### config.mk
export PLATFORM = ihp-sg13g2
export DESIGN_NAME = fadc_spi_responder_flat
export DESIGN_NICKNAME = d
export VERILOG_FILES = /design/src/rtl/fadc_spi_responder_if.sv /design/src/rtl/fadc_spi_responder.sv /design/src/flat_wrapper.sv
export SDC_FILE = /design/constraint.sdc
export NUM_CORES = 1
export LEC_CHECK = 0
export BUFFER_PORTS_ARGS = -buffer_cell sg13g2_buf_2
export CORE_ASPECT_RATIO = 0.9
export CORE_UTILIZATION = 45
export DETAILED_ROUTE_END_ITERATION = 7
export SETUP_SLACK_MARGIN = 0.4
export SKIP_CTS_REPAIR_TIMING = 1
export SLEW_MARGIN = 10
export SYNTH_ARGS = -nofsm -noshare
export SYNTH_HDL_FRONTEND = slang
export SYNTH_SLANG_ARGS = --single-unit
### constraint.sdc
create_clock -name clk -period 3.3 [get_ports clk]
set_input_delay 0.66 -clock clk [delete_from_list [all_inputs] [get_ports clk]]
set_output_delay 0.66 -clock clk [all_outputs]
set_load 0.02 [all_outputs]
### src/rtl/fadc_spi_responder_if.sv
// fadc_spi_responder_if: SPI pins plus the local register read and write-observe port
interface fadc_spi_responder_if #(parameter int ADDR_WIDTH = 5);
  logic sclk;
  logic sdi;
  logic csn;
  logic sdo;
  logic sdo_oe;
  logic [ADDR_WIDTH-1:0] reg_addr;
  logic [7:0] reg_data;
  logic wr_strobe;
  logic [ADDR_WIDTH-1:0] wr_addr;
  logic [7:0] wr_data;
  logic busy;
  modport slave (
    input sclk, sdi, csn, reg_addr,
    output sdo, sdo_oe, reg_data, wr_strobe, wr_addr, wr_data, busy
  );
  modport master (
    output sclk, sdi, csn, reg_addr,
    input sdo, sdo_oe, reg_data, wr_strobe, wr_addr, wr_data, busy
  );
endinterface

### src/rtl/fadc_spi_responder.sv
// fadc_spi_responder: oversampled SPI slave emulating the FADC configuration register file
module fadc_spi_responder #(
  parameter int ADDR_WIDTH = 5,
  parameter int SYNC_STAGES = 2
) (
  input logic clk,
  input logic rst_n,
  fadc_spi_responder_if.slave bus
);
  typedef enum logic [2:0] {IDLE, INSTR, WDATA, RDATA, DONE} state_t;
  state_t state;
  logic [SYNC_STAGES-1:0] sclk_q, sdi_q, csn_q, fill;
  logic sclk_d, armed, stream, oor;
  logic [14:0] sr;
  logic [3:0] bit_cnt;
  logic [1:0] cnt;
  logic [ADDR_WIDTH-1:0] addr;
  logic [7:0] rd_sr;
  logic [7:0] mem [2**ADDR_WIDTH];
  logic sclk_s, sdi_s, csn_s, rise, fall;
  logic [15:0] instr;
  logic [7:0] rbyte, rd_next;
  assign sclk_s = sclk_q[SYNC_STAGES-1];
  assign sdi_s = sdi_q[SYNC_STAGES-1];
  assign csn_s = csn_q[SYNC_STAGES-1];
  assign rise = sclk_s & ~sclk_d;
  assign fall = ~sclk_s & sclk_d;
  assign instr = {sr, sdi_s};
  assign rbyte = oor ? 8'h00 : mem[addr];
  assign rd_next = bit_cnt == 4'd0 ? rbyte : rd_sr;
  assign bus.reg_data = mem[bus.reg_addr];
  assign bus.busy = state != IDLE;
  // fill marks when the CSN synchroniser output reflects the pin rather than its reset value
  always_ff @(posedge clk) begin
    if (!rst_n) begin
      sclk_q <= '0;
      sdi_q <= '0;
      csn_q <= '1;
      fill <= '0;
      sclk_d <= 1'b0;
      armed <= 1'b0;
      state <= IDLE;
      sr <= '0;
      bit_cnt <= '0;
      cnt <= '0;
      stream <= 1'b0;
      oor <= 1'b0;
      addr <= '0;
      rd_sr <= '0;
      bus.sdo <= 1'b0;
      bus.sdo_oe <= 1'b0;
      bus.wr_strobe <= 1'b0;
      bus.wr_addr <= '0;
      bus.wr_data <= '0;
      for (int i = 0; i < 2**ADDR_WIDTH; i++) mem[i] <= '0;
    end else begin
      sclk_q <= {sclk_q[SYNC_STAGES-2:0], bus.sclk};
      sdi_q <= {sdi_q[SYNC_STAGES-2:0], bus.sdi};
      csn_q <= {csn_q[SYNC_STAGES-2:0], bus.csn};
      fill <= {fill[SYNC_STAGES-2:0], 1'b1};
      sclk_d <= sclk_s;
      armed <= armed | (fill[SYNC_STAGES-1] & csn_s);
      bus.wr_strobe <= 1'b0;
      if (state != IDLE && csn_s) begin
        state <= IDLE;
        bus.sdo <= 1'b0;
        bus.sdo_oe <= 1'b0;
      end else begin
        case (state)
          IDLE: if (armed && !csn_s) begin
            state <= INSTR;
            bit_cnt <= '0;
          end
          INSTR: if (rise) begin
            sr <= instr[14:0];
            bit_cnt <= bit_cnt + 4'd1;
            if (bit_cnt == 4'd15) begin
              state <= instr[15] ? RDATA : WDATA;
              bus.sdo_oe <= instr[15];
              cnt <= instr[14:13];
              stream <= &instr[14:13];
              addr <= instr[ADDR_WIDTH-1:0];
              oor <= |(instr[12:0] >> ADDR_WIDTH);
            end
          end
          WDATA: if (rise) begin
            sr <= instr[14:0];
            bit_cnt <= bit_cnt + 4'd1;
            if (bit_cnt == 4'd7) begin
              bit_cnt <= '0;
              addr <= addr + 1'b1;
              cnt <= cnt - 2'd1;
              if (!oor) begin
                mem[addr] <= instr[7:0];
                bus.wr_strobe <= 1'b1;
                bus.wr_addr <= addr;
                bus.wr_data <= instr[7:0];
              end
              if (!stream && cnt == 2'd0) state <= DONE;
            end
          end
          RDATA: if (fall) begin
            bus.sdo <= rd_next[7];
            rd_sr <= {rd_next[6:0], 1'b0};
          end else if (rise) begin
            bit_cnt <= bit_cnt == 4'd7 ? 4'd0 : bit_cnt + 4'd1;
            if (bit_cnt == 4'd7) begin
              addr <= addr + 1'b1;
              cnt <= cnt - 2'd1;
              if (!stream && cnt == 2'd0) begin
                state <= DONE;
                bus.sdo <= 1'b0;
                bus.sdo_oe <= 1'b0;
              end
            end
          end
          default: ;
        endcase
      end
    end
  end
endmodule

### src/flat_wrapper.sv
// flat-port wrapper written by rule: the top's interface ports become plain ports
module fadc_spi_responder_flat 
#(
  parameter int ADDR_WIDTH = 5,
  parameter int SYNC_STAGES = 2
)
  (clk, rst_n, bus_sclk, bus_sdi, bus_csn, bus_reg_addr, bus_sdo, bus_sdo_oe, bus_reg_data, bus_wr_strobe, bus_wr_addr, bus_wr_data, bus_busy);
  fadc_spi_responder_if #(.ADDR_WIDTH(ADDR_WIDTH)) bus_i ();
  input logic clk;
  input logic rst_n;
  input wire logic [$bits(bus_i.sclk)-1:0] bus_sclk;
  input wire logic [$bits(bus_i.sdi)-1:0] bus_sdi;
  input wire logic [$bits(bus_i.csn)-1:0] bus_csn;
  input wire logic [$bits(bus_i.reg_addr)-1:0] bus_reg_addr;
  output wire logic [$bits(bus_i.sdo)-1:0] bus_sdo;
  output wire logic [$bits(bus_i.sdo_oe)-1:0] bus_sdo_oe;
  output wire logic [$bits(bus_i.reg_data)-1:0] bus_reg_data;
  output wire logic [$bits(bus_i.wr_strobe)-1:0] bus_wr_strobe;
  output wire logic [$bits(bus_i.wr_addr)-1:0] bus_wr_addr;
  output wire logic [$bits(bus_i.wr_data)-1:0] bus_wr_data;
  output wire logic [$bits(bus_i.busy)-1:0] bus_busy;
  assign bus_i.sclk = bus_sclk;
  assign bus_i.sdi = bus_sdi;
  assign bus_i.csn = bus_csn;
  assign bus_i.reg_addr = bus_reg_addr;
  assign bus_sdo = bus_i.sdo;
  assign bus_sdo_oe = bus_i.sdo_oe;
  assign bus_reg_data = bus_i.reg_data;
  assign bus_wr_strobe = bus_i.wr_strobe;
  assign bus_wr_addr = bus_i.wr_addr;
  assign bus_wr_data = bus_i.wr_data;
  assign bus_busy = bus_i.busy;
  fadc_spi_responder #(.ADDR_WIDTH(ADDR_WIDTH), .SYNC_STAGES(SYNC_STAGES)) u_core (.clk(clk), .rst_n(rst_n), .bus(bus_i));
endmodule
; Word-level counts from Yosys, hierarchy flattened
; Memories as Yosys holds them, arrays and structs flattened. A register that Yosys moved wholly into a read port is not among the register bits.
; Index checks and enable logic that the tools add are counted.
[word_totals]
reg_bits = 64
ram_bits = 256
inputBits = 10
output_inout_bits = 25
wordCells = 125
memories = 1
[classes]
addsub = 3
n_eq_ne = 12
mux = 51
bitwise = 9
reduce_logical = 29
[mem_list]
columns = memory, depth, width, read_ports, rd_ports_with_merged_regs, write_ports, line_no
row1 = u_core.mem, 32, 8, 2, 1, 32, fadc_spi_responder.sv:19  ; logic [7:0] mem [2**ADDR_WIDTH];
[ops]
columns = op, count
row1 = 5-bit two-way mux, 8
row2 = 8-bit two-way mux, 3
row3 = 3-bit two-way mux, 7
row4 = 4-bit two-way mux, 5
row5 = 5-bit AND reduction, 4
row6 = 1-bit two-way mux, 18
row7 = 4-bit one-hot mux with 4 select lines, 1
row8 = 8-bit OR reduction, 2
row9 = 5-bit one-hot mux with 3 select lines, 1
row10 = "2-bit by 1-bit inequality test with 1-bit output, second input constant", 6
row11 = 3-bit one-hot mux with 4 select lines, 1
row12 = 2-bit two-way mux, 5
row13 = 4-bit AND reduction, 2
row14 = 2-bit nonzero test, 4
row15 = 7-bit AND reduction, 1
row16 = "3-bit by 2-bit equality test with 1-bit output, second input constant", 2
row17 = 2-bit one-hot mux with 3 select lines, 1
row18 = 3-bit AND reduction, 2
row19 = 3-bit nonzero test, 2
row20 = "5-bit by 1-bit adder with 5-bit output, second input constant", 1
row21 = 1-bit NOT, 5
row22 = "4-bit by 1-bit adder with 4-bit output, second input constant", 1
row23 = "4-bit by 3-bit equality test with 1-bit output, second input constant", 1
row24 = "4-bit equality test, second input constant", 1
row25 = other kinds (14), 20

; Logic depth before layout (Yosys ltp)
; Gate-level depths: netlist of the first run.
[logic_depth]
word_depth = 9
mapped_depth = 13
ltp_nobuf = 6

; Worst setup path before layout of the first run
; OpenSTA, ideal clock, no wires.
[synth_timing]
path_type = in2out
from = input port bus_reg_addr[2]
to = output port bus_reg_data[0]
t_arrival_ps = 1849
slack_ps = 791
path_stages = 6
n_path_buf = 3
cell_sequence = buf_1 -> buf_2 -> buf_1 -> mux4_1 -> mux4_1 -> mux2_1
[synth_between]
elab_chain_cells = 1
[synth_rtl]
columns = element, line_no
row1 = "start, declared", flat_wrapper.sv:14  ; input wire logic [$bits(bus_i.reg_addr)-1:0] bus_reg_addr;
row2 = memory 32 x 8 bit, --
row3 = "end, declared", flat_wrapper.sv:17  ; output wire logic [$bits(bus_i.reg_data)-1:0] bus_reg_data;
; No other way between the ends.

; Worst setup path in the final report of the first run
[layout_timing]
from = input port bus_reg_addr[2]
to = output port bus_reg_data[6]
; The elaborated chain is that of the path after synthesis.

==> results.sh, run 1 <==
export IMPL_rows=68
export IMPL_drt_first_pass_iters=5
export IMPL_holdPathStages=1
export IMPL_layout_common_cells="414 x nand2_1, 325 x dfrbpq_1, 325 x tiehi"
export IMPL_crit_path_max_fanout=8
export IMPL_path_buf_inv=4
export IMPL_status="completed"
export IMPL_place_congestion=0.502
export IMPL_grt_max_degree=9
export IMPL_cts_tree="built"
export IMPL_wl_per_cell_um=32.3
export IMPL_die_w_um=324
export IMPL_final_hold_violation_count=0
export IMPL_rsz0062_at_grt="no"
export IMPL_hp_start="u_core.sdi_q[0]$_SDFF_PN0_"
export IMPL_setup_violations=0
export IMPL_num_nets_final=2209
export IMPL_area_growth_syn_to_layout_pct=13.9
export IMPL_relSlewSlack=0.711
export IMPL_ys_types=31
export IMPL_fillers=3987
export IMPL_fin_area_um2=38600
export IMPL_cts_inserted_buffers=50
export IMPL_seq_power_share=0.570
export IMPL_timing_reg2reg_worst_path_depth=8
export IMPL_fin_ws_ns=0.523
export IMPL_slowest_stage="mux4_1"
export IMPL_r2r_slack_ns=0.68
export IMPL_portBuffers=34
export IMPL_combPwrFrac=0.027
export IMPL_grt_pass1_vias=14351
export IMPL_avgSynthCellArea_um2=19.0
export IMPL_worstPathCellList="buf_2, buf_2, buf_2, mux4_1, mux4_1, mux2_1, buf_2"
export IMPL_overflow=0
export IMPL_antennaDiodeCount=0
export IMPL_holdPathEnd="u_core.sdi_q[1]$_SDFF_PN0_"
export IMPL_swShare=0.147
export IMPL_path_class="input pin to output pin"
export IMPL_vias=13866
export IMPL_post_route_drc_count=0
export IMPL_p_leak_uw=2.44
export IMPL_min_period_ns=2.78
export IMPL_antenna_found_initial=0
export IMPL_vias_per_cell=6.29
export IMPL_drv_cap=0
export IMPL_netlist_instances=1785
export IMPL_io_pins=35
export IMPL_required_ns=2.64
export IMPL_drv_slew=0
export IMPL_synth_area_um2=33900
export IMPL_min_path_type="flop to flop"
export IMPL_internal_power_uw=7990
export IMPL_wl_um=71300
export IMPL_die_y_um=295
export IMPL_cp_arrival_ns=2.12
export IMPL_clockBufferDepth=3
export IMPL_grt_pass1_wl_um=107000
export IMPL_core_um2=74200
export IMPL_clk_pin_slew_ns=0.02
export IMPL_layout_commonest_cell="nand2_1"
export IMPL_n_tap_cell=0
export IMPL_power_switching_uw=1380
export IMPL_drv_fanout=0
export IMPL_start_util=0.457
export IMPL_cp_startpoint="bus_reg_addr[2]"
export IMPL_crit_path_max_incr_delay_ns=0.29
export IMPL_pre_cts_ws_ns=0.519
export IMPL_synth_top_area_frac=0.470
export IMPL_dr_first_iter_drc_count=716
export IMPL_drive_above_1_share=0.0494
export IMPL_end_kind="output pin"
export IMPL_ys_seq_area_frac=0.470
export IMPL_r2r_end="u_core.mem[28][5]$_SDFFCE_PN0P_"
export IMPL_tns_ns=0
export IMPL_clock_sinks=325
export IMPL_vdd_drop_max_uv=17700
export IMPL_dpl_instance_area_um2=36000
export IMPL_cts_htree_levels=3
export IMPL_clkPwrFrac=0.403
export IMPL_dieArea_um2=95700
export IMPL_yosys_register_bits=325
export IMPL_clock_root_buffer="buf_16"
export IMPL_worstMarginPinSlew_ns=0.723
export IMPL_min_period_over_period=0.842
export IMPL_dp_hpwl_um=56000
export IMPL_ant_nets=0
export IMPL_path_common_cell="buf_2"
export IMPL_synth_largest_area_cell="dfrbpq_1"
export IMPL_r2r_start="u_core.bit_cnt[0]$_SDFFE_PN0P_"
export IMPL_final_core_util=0.520
export IMPL_fin_skew_ns=0.00882
export IMPL_pwr_density_cell_nw_per_um2=243
export IMPL_crit_family="buffers and inverters"
export IMPL_yosysWarningCount=1
export IMPL_ys_top_cells_by_area="dfrbpq_1 47%, mux4_1 16%, nand2_1 8.9%"
export IMPL_clk_latency_ns=0.28
export IMPL_worstSetupStartpointType="input pin"
export IMPL_fmax_ghz=0.360
export IMPL_track_usage=0.0955
==> synthesized netlist by cell type <==
library cell  instances
a21o_1                3
a21oi_1              41
a221oi_1              5
a22oi_1               8
and2_1              103
and3_1                1
buf_1               108
buf_2                51
buf_4                36
buf_8                15
dfrbpq_1            325
inv_1                15
mux2_1              119
mux4_1              142
nand2_1             414
nand2_2               2
nand2b_1             36
nand3_1              15
nand3b_1              7
nand4_1              11
nor2_1               37
nor2_2                3
nor2b_1              17
nor3_1               32
nor3_2                1
nor4_1                9
o21ai_1             216
or2_1                 9
or4_1                 2
tiehi                 1
xor2_1                1
==> stage by stage <==
| step | std cells | hold WS, ns | power, uW |
|---|---|---|---|
| finish | 2205 | 0.258 | 9370 |
| global route | 2205 | 0.261 | 9550 |
| CTS | 2205 | 0.260 | 9390 |
| detailed placement | 2147 | 0.253 | 5630 |
| global placement | 2147 | 0.251 | 5630 |
| floorplan | 2109 | 0.249 | 5590 |
==> routing by layer <==
metal   routed length, um  part of all wire  global-route usage  vias to the layer above
Metal2              33900              0.48               0.213                     6423
Metal4               2360             0.033             0.00331                        4
Metal1                  -                 -                   -                     7099
Metal5                  8           0.00011                   0                        -
Metal3              35000              0.49               0.169                      340
==> power groups by stage <==
stage	clock [uW]	combinational, uW	sequential, uW
detailed placement	0	248	5390
CTS	3800	248	5340
global route	3940	275	5340
floorplan	0	209	5390
global placement	0	245	5390
finish	3780	256	5340
==> layout make-up <==
cell class	count	area [um^2]	area share
Clock buffer	58	2610	0.0676
Inverter	15	81.6	0.00212
Multi-Input combinational cell	1234	15700	0.408
Sequential cell	325	15900	0.413
Tie cell	325	2360	0.0611
Timing Repair Buffer	248	1880	0.0488
==> cell families after synthesis <==
family | share of synthesized area
AO/OA/AOI/OAI | 0.0747
XOR/XNOR | 0.000429
buffers and inverters | 0.0651
flip-flops | 0.470
multiplexers | 0.224
other | 0.000214
AND/OR/NAND/NOR | 0.166
==> registers in the layout, summed over array words and instances, names as in the netlist, named ones only <==
register	count
u_core.oor	1
u_core.bus.wr_addr	5
u_core.mem	256
u_core.addr	5
u_core.sclk_q	2
u_core.sclk_d	1
u_core.bit_cnt	4
u_core.bus.wr_strobe	1
u_core.bus.sdo	1
u_core.bus.sdo_oe	1
u_core.rd_sr	7
u_core.stream	1
u_core.sdi_q	2
u_core.cnt	2
u_core.armed	1
u_core.bus.wr_data	8
u_core.fill	2
u_core.sr	15
u_core.csn_q	2
u_core.state	3
==> worst max path at each step <==
| stage | end | slack (ns) | cells after the start |
|---|---|---|---|
| after global placement | bus_reg_data[2] | 0.55 | 7 |
| after global routing | bus_reg_data[6] | 0.46 | 7 |
| after floorplan | bus_reg_data[0] | 0.79 | 6 |
| final | bus_reg_data[6] | 0.52 | 7 |
| after CTS | bus_reg_data[2] | 0.51 | 7 |
| after detailed placement | bus_reg_data[2] | 0.52 | 7 |
(Power assumes the default switching activity.)
==> inputs of run 2 (changes only) <==
==> constraint.sdc (replaced) <==
create_clock -name clk -period 2.85 [get_ports clk]
set_input_delay 0.57 -clock clk [delete_from_list [all_inputs] [get_ports clk]]
set_output_delay 0.57 -clock clk [all_outputs]
set_load 0.02 [all_outputs]
==> run 2 against run 1 <==
First-iteration DRC count grew 12%. Setup slack lost 0.037 ns. Clock power grew 15%. Total power grew 16%. Largest power group unchanged. Cell count grew 0.54%. Clock-buffer cell count is the same. Utilization grew 0.32 points. Via count grew 0.98%. Clock skew is essentially flat. Die area is the same.
==> results.sh, run 2 (same netlist as run 1, synthesis figures left out) <==
export IMPL_end_kind="output pin"
export IMPL_status="completed"
export IMPL_wl_per_cell_um=32.8
export IMPL_dp_hpwl_um=57100
export IMPL_track_usage=0.0976
export IMPL_tns_ns=0
export IMPL_layout_commonest_cell="nand2_1"
export IMPL_drv_slew=0
export IMPL_antenna_found_initial=0
export IMPL_core_um2=74200
export IMPL_vias=14002
export IMPL_clock_root_buffer="buf_16"
export IMPL_portBuffers=34
export IMPL_die_y_um=295
export IMPL_min_path_type="flop to flop"
export IMPL_worstSetupStartpointType="input pin"
export IMPL_fillers=3983
export IMPL_grt_pass1_vias=14256
export IMPL_required_ns=2.28
export IMPL_cts_htree_levels=3
export IMPL_overflow=0
export IMPL_rows=68
export IMPL_wl_um=72800
export IMPL_clk_pin_slew_ns=0.02
export IMPL_fin_ws_ns=0.486
export IMPL_vdd_drop_max_uv=8690
export IMPL_clockBufferDepth=3
export IMPL_fin_skew_ns=0.00899
export IMPL_p_leak_uw=2.42
export IMPL_fin_area_um2=38800
export IMPL_num_nets_final=2221
export IMPL_dpl_instance_area_um2=36100
export IMPL_final_hold_violation_count=0
export IMPL_cts_tree="built"
export IMPL_path_class="input pin to output pin"
export IMPL_antennaDiodeCount=0
export IMPL_fmax_ghz=0.423
export IMPL_worstMarginPinSlew_ns=0.744
export IMPL_cts_inserted_buffers=50
export IMPL_start_util=0.457
export IMPL_drt_first_pass_iters=5
export IMPL_ant_nets=0
export IMPL_clock_sinks=325
export IMPL_vias_per_cell=6.32
export IMPL_drv_cap=0
export IMPL_drive_above_1_share=0.0586
export IMPL_pwr_density_cell_nw_per_um2=280
export IMPL_largest_reg_flops=256
export IMPL_min_period_over_period=0.830
export IMPL_post_route_drc_count=0
export IMPL_n_tap_cell=0
export IMPL_grt_pass1_wl_um=108000
export IMPL_crit_path_max_fanout=8
export IMPL_area_growth_syn_to_layout_pct=14.6
export IMPL_layout_common_cells="414 x nand2_1, 325 x dfrbpq_1, 325 x tiehi"
export IMPL_holdWs_ns=0.260
export IMPL_min_period_ns=2.36
export IMPL_relSlewSlack=0.703
export IMPL_clk_latency_ns=0.28
export IMPL_dieArea_um2=95700
export IMPL_dr_first_iter_drc_count=804
export IMPL_io_pins=35
export IMPL_largest_register="u_core.mem"
export IMPL_place_congestion=0.489
export IMPL_pre_cts_ws_ns=0.329
export IMPL_grt_max_degree=9
export IMPL_top_regs="u_core.mem (256), u_core.sr (15), u_core.bus.wr_data (8)"
export IMPL_cp_arrival_ns=1.79
export IMPL_drv_fanout=0
export IMPL_setup_violations=0
export IMPL_final_core_util=0.523
export IMPL_die_w_um=324
export IMPL_rsz0062_at_grt="no"
[run 2: cell types whose count changed in the layout (fill, tap and decap cells not counted), sizes merged]
cell  change
buf      +12
[run 2: final timing paths]
| check | end | slack [ns] | depth (start not counted) | startpoint |
|---|---|---|---|---|
| worst min register to register | u_core.fill[1]$_SDFF_PN0_ | 0.26 | 1 | u_core.fill[0]$_DFF_P_ |
| worst max register to register | u_core.mem[23][1]$_SDFFCE_PN0P_ | 0.67 | 8 | u_core.bit_cnt[0]$_SDFFE_PN0P_ |
| worst min-delay path | u_core.fill[1]$_SDFF_PN0_ | 0.26 | 1 | u_core.fill[0]$_DFF_P_ |
| worst max-delay path | bus_reg_data[6] | 0.49 | 7 | bus_reg_addr[2] |
[run 2: metrics by stage]
stage / std cells / total power [uW]
global placement: 2155 / 6520
floorplan: 2109 / 6480
detailed placement: 2155 / 6530
finish: 2217 / 10900
global route: 2217 / 11100
CTS: 2213 / 10900
[run 2: worst max-delay path, cell delays in order]
cell and delay, ns:
buf_2 0.14, buf_4 0.20, buf_1 0.15, mux4_1 0.25
mux4_1 0.23, mux2_1 0.14, buf_2 0.10
[run 2: power by group]
group,internal (uW),total [uW],switching [uW]
Sequential,6180,6190,2.45
Combinational,145,300,154
Clock,2930,4360,1430
Total,9260,10900,1590
[run 2: area by class of cell]
class | instances | area (um^2) | share of cell area
tie cells | 325 | 2360 | 0.0608
multi-input cells | 1234 | 15800 | 0.406
repair buffers | 260 | 2080 | 0.0535
flip-flops and latches | 325 | 15900 | 0.410
inverters | 15 | 81.6 | 0.00210
clock buffers | 58 | 2610 | 0.0672
[run 2: metal layers]
metal,up-vias,routed length [um],part of all wire,track usage
Metal1,7126,-,-,-
Metal2,6504,34700,0.48,0.218
Metal3,364,35400,0.49,0.172
Metal4,8,2570,0.035,0.00406
Metal5,-,49,0.00067,0.000177
==> inputs of run 3 (changes only) <==
--- a/config.mk
+++ b/config.mk
@@ -5,6 +5,7 @@
 export SDC_FILE = /design/constraint.sdc
 export NUM_CORES = 1
 export LEC_CHECK = 0
+export ABC_AREA = 1
 export BUFFER_PORTS_ARGS = -buffer_cell sg13g2_buf_2
 export CORE_ASPECT_RATIO = 0.9
 export CORE_UTILIZATION = 45
==> constraint.sdc (replaced) <==
create_clock -name clk -period 2.5 [get_ports clk]
set_input_delay 0.5 -clock clk [delete_from_list [all_inputs] [get_ports clk]]
set_output_delay 0.5 -clock clk [all_outputs]
set_load 0.02 [all_outputs]
==> run 3 against run 2 <==
Clock power grew 15%. Via count up 34%. Final area grew 4.4%. Register-to-register slack got worse by 0.14 ns. Combinational power grew to 4.7 times the previous value. Non-clock buffer count up 64. Sequential cell count stayed put. Routed wire length rose by 25%. Synthesized cell count increased by 35%. Critical path type unchanged. Largest power group unchanged.
==> results.sh, run 3 <==
export IMPL_status="completed"
export IMPL_total_power_uw=13600
export IMPL_yosysWarningCount=1
export IMPL_wl_um=90700
export IMPL_min_period_ns=2.15
export IMPL_start_util=0.455
export IMPL_worstPathCellList="buf_16, buf_16, buf_1, buf_8, buf_8, a21oi_1, o21ai_1, nand3_1, nand3_1, a22oi_1, buf_2"
export IMPL_relSlewSlack=0.746
export IMPL_die_w_um=323
export IMPL_n_tap_cell=0
export IMPL_core_um2=73900
export IMPL_rsz0062_at_grt="yes"
export IMPL_cts_inserted_buffers=50
export IMPL_ys_types=32
export IMPL_fmax_ghz=0.464
export IMPL_cts_htree_levels=3
export IMPL_min_period_over_period=0.861
export IMPL_pwr_density_cell_nw_per_um2=336
export IMPL_grt_max_degree=9
export IMPL_io_pins=35
export IMPL_clk_latency_ns=0.28
export IMPL_dr_first_iter_drc_count=1575
export IMPL_synth_flop_cell="dfrbpq_1"
export IMPL_tns_ns=0
export IMPL_worstMarginPinSlew_ns=0.637
export IMPL_crit_family="buffers and inverters"
export IMPL_end_kind="output pin"
export IMPL_dp_hpwl_um=70300
export IMPL_drv_cap=0
export IMPL_portBuffers=34
export IMPL_drv_slew=0
export IMPL_slowest_stage="a22oi_1"
export IMPL_drv_fanout=0
export IMPL_wl_per_cell_um=31.2
export IMPL_layout_commonest_cell="o21ai_1"
export IMPL_drt_first_pass_iters=5
export IMPL_vias_per_cell=6.42
export IMPL_overflow=0
export IMPL_drive_above_1_share=0.107
export IMPL_worstSetupStartpointType="input pin"
export IMPL_antenna_found_initial=0
export IMPL_die_y_um=294
export IMPL_r2r_slack_ns=0.53
export IMPL_path_buf_inv=6
export IMPL_pre_cts_ws_ns=0.178
export IMPL_top_regs="u_core.mem (256), u_core.sr (15), u_core.bus.wr_data (8)"
export IMPL_clock_root_buffer="buf_16"
export IMPL_synth_top_area_frac=0.474
export IMPL_synth_area_um2=33600
export IMPL_cp_arrival_ns=1.65
export IMPL_final_hold_violation_count=0
export IMPL_vdd_drop_max_uv=16200
export IMPL_fin_ws_ns=0.347
export IMPL_layout_common_cells="541 x o21ai_1, 325 x tiehi, 324 x dfrbpq_1"
export IMPL_synth_most_common_cell="o21ai_1"
export IMPL_fin_skew_ns=0.00913
export IMPL_grt_pass1_wl_um=132000
export IMPL_avgSynthCellArea_um2=13.9
export IMPL_ant_nets=0
export IMPL_ys_seq_area_frac=0.474
export IMPL_clk_pin_slew_ns=0.02
export IMPL_cts_tree="built"
export IMPL_clockBufferDepth=3
export IMPL_track_usage=0.123
export IMPL_p_leak_uw=2.30
export IMPL_fillers=4187
export IMPL_num_nets_final=2916
export IMPL_largest_reg_flops=256
export IMPL_ys_top_cells_by_area="dfrbpq_1 47%, o21ai_1 15%, a21oi_1 8.7%"
export IMPL_post_route_drc_count=0
export IMPL_setup_violations=0
export IMPL_crit_path_max_fanout=8
export IMPL_place_congestion=0.587
export IMPL_largest_register="u_core.mem"
export IMPL_grt_pass1_vias=17795
export IMPL_rows=68
export IMPL_netlist_instances=2415
export IMPL_area_growth_syn_to_layout_pct=20.6
export IMPL_clock_sinks=325
export IMPL_path_class="input pin to output pin"
export IMPL_dieArea_um2=95100
export IMPL_crit_path_max_incr_delay_ns=0.22
export IMPL_synth_largest_area_cell="dfrbpq_1"
export IMPL_min_path_type="flop to flop"
export IMPL_yosys_register_bits=325
export IMPL_vias=18703
export IMPL_required_ns=2.00
export IMPL_antennaDiodeCount=0
export IMPL_ys_top_cells_by_count="541 x o21ai_1, 325 x dfrbpq_1, 324 x a21oi_1, 316 x nand2_1, 267 x inv_1"
-- run 3: changes by cell type in the layout (fill, tap and decap cells not counted), moves of 51 or more --
cell | before | now
mux2_1 | 119 | 0
nand2_1 | 414 | 309
a21oi_1 | 41 | 299
o21ai_1 | 216 | 541
nand3_1 | 15 | 230
inv_1 | 15 | 263
mux4_1 | 142 | 0
nand2_2 | 2 | 53
and2_1 | 103 | 4
-- run 3: worst register-to-register path, stage by stage (launching register included) --
cell and delay, ns:
dfrbpq_2 0.28, buf_2 0.19, buf_1 0.17, buf_1 0.17, buf_1 0.17, buf_1 0.20, a21oi_1 0.11, o21ai_1 0.06
nand3_1 0.16, nand3_1 0.08, nand3b_1 0.09, nand3_1 0.09, a21oi_1 0.07
-- run 3: routing by layer --
metal,wire length (um),GRT usage,part of all wire
Metal5,258,0.0000364,0.0028
Metal4,7700,0.00907,0.085
Metal3,41700,0.205,0.46
Metal2,41100,0.284,0.45
-- run 3: area by class of cell --
cell class	count	area [um^2]	area share
multi-input cells	1578	14100	0.349
flip-flops and latches	325	15900	0.393
tie cells	325	2360	0.0582
clock buffers	58	2610	0.0644
repair buffers	324	3700	0.0913
inverters	302	1810	0.0447
-- run 3: logic make-up after synthesis --
logic type                share of synthesized area
xor gates and xnor gates                   0.000432
AOI/OAI and AO/OA                             0.244
other                                      0.000216
and+or+nand+nor                               0.171
buffers and inverters                         0.111
DFF                                           0.474
-- run 3: final timing paths --
| check | cells after the start | start | end |
|---|---|---|---|
| setup reg to reg | 12 | flop | u_core.rd_sr[3]$_SDFFE_PN0P_ |
| setup / recovery | 11 | bus_reg_addr[0] | bus_reg_data[3] |
| hold reg to reg | 2 | u_core.sclk_q[0]$_SDFF_PN0_ | u_core.sclk_q[1]$_SDFF_PN0_ |
| hold / removal | 2 | u_core.sclk_q[0]$_SDFF_PN0_ | u_core.sclk_q[1]$_SDFF_PN0_ |
-- run 3: metrics by stage --
step / std cells / hold WS (ns) / instance area [um^2] / utilization
2_1_floorplan: 2739 / 0.241 / 36000 / -
3_5_place_dp: 2825 / 0.256 / 36400 / 0.493
5_1_grt: 2912 / 0.272 / 40500 / 0.548
6_report: 2912 / 0.258 / 40500 / 0.548
4_1_cts: 2883 / 0.254 / 39000 / 0.528
3_3_place_gp: 2825 / 0.244 / 36400 / 0.493
-- run 3: report_power, final --
group          internal, uW  switching, uW
combinational           444            970
clock                  3340           1660
sequential             7130           64.7
total                 10900           2690
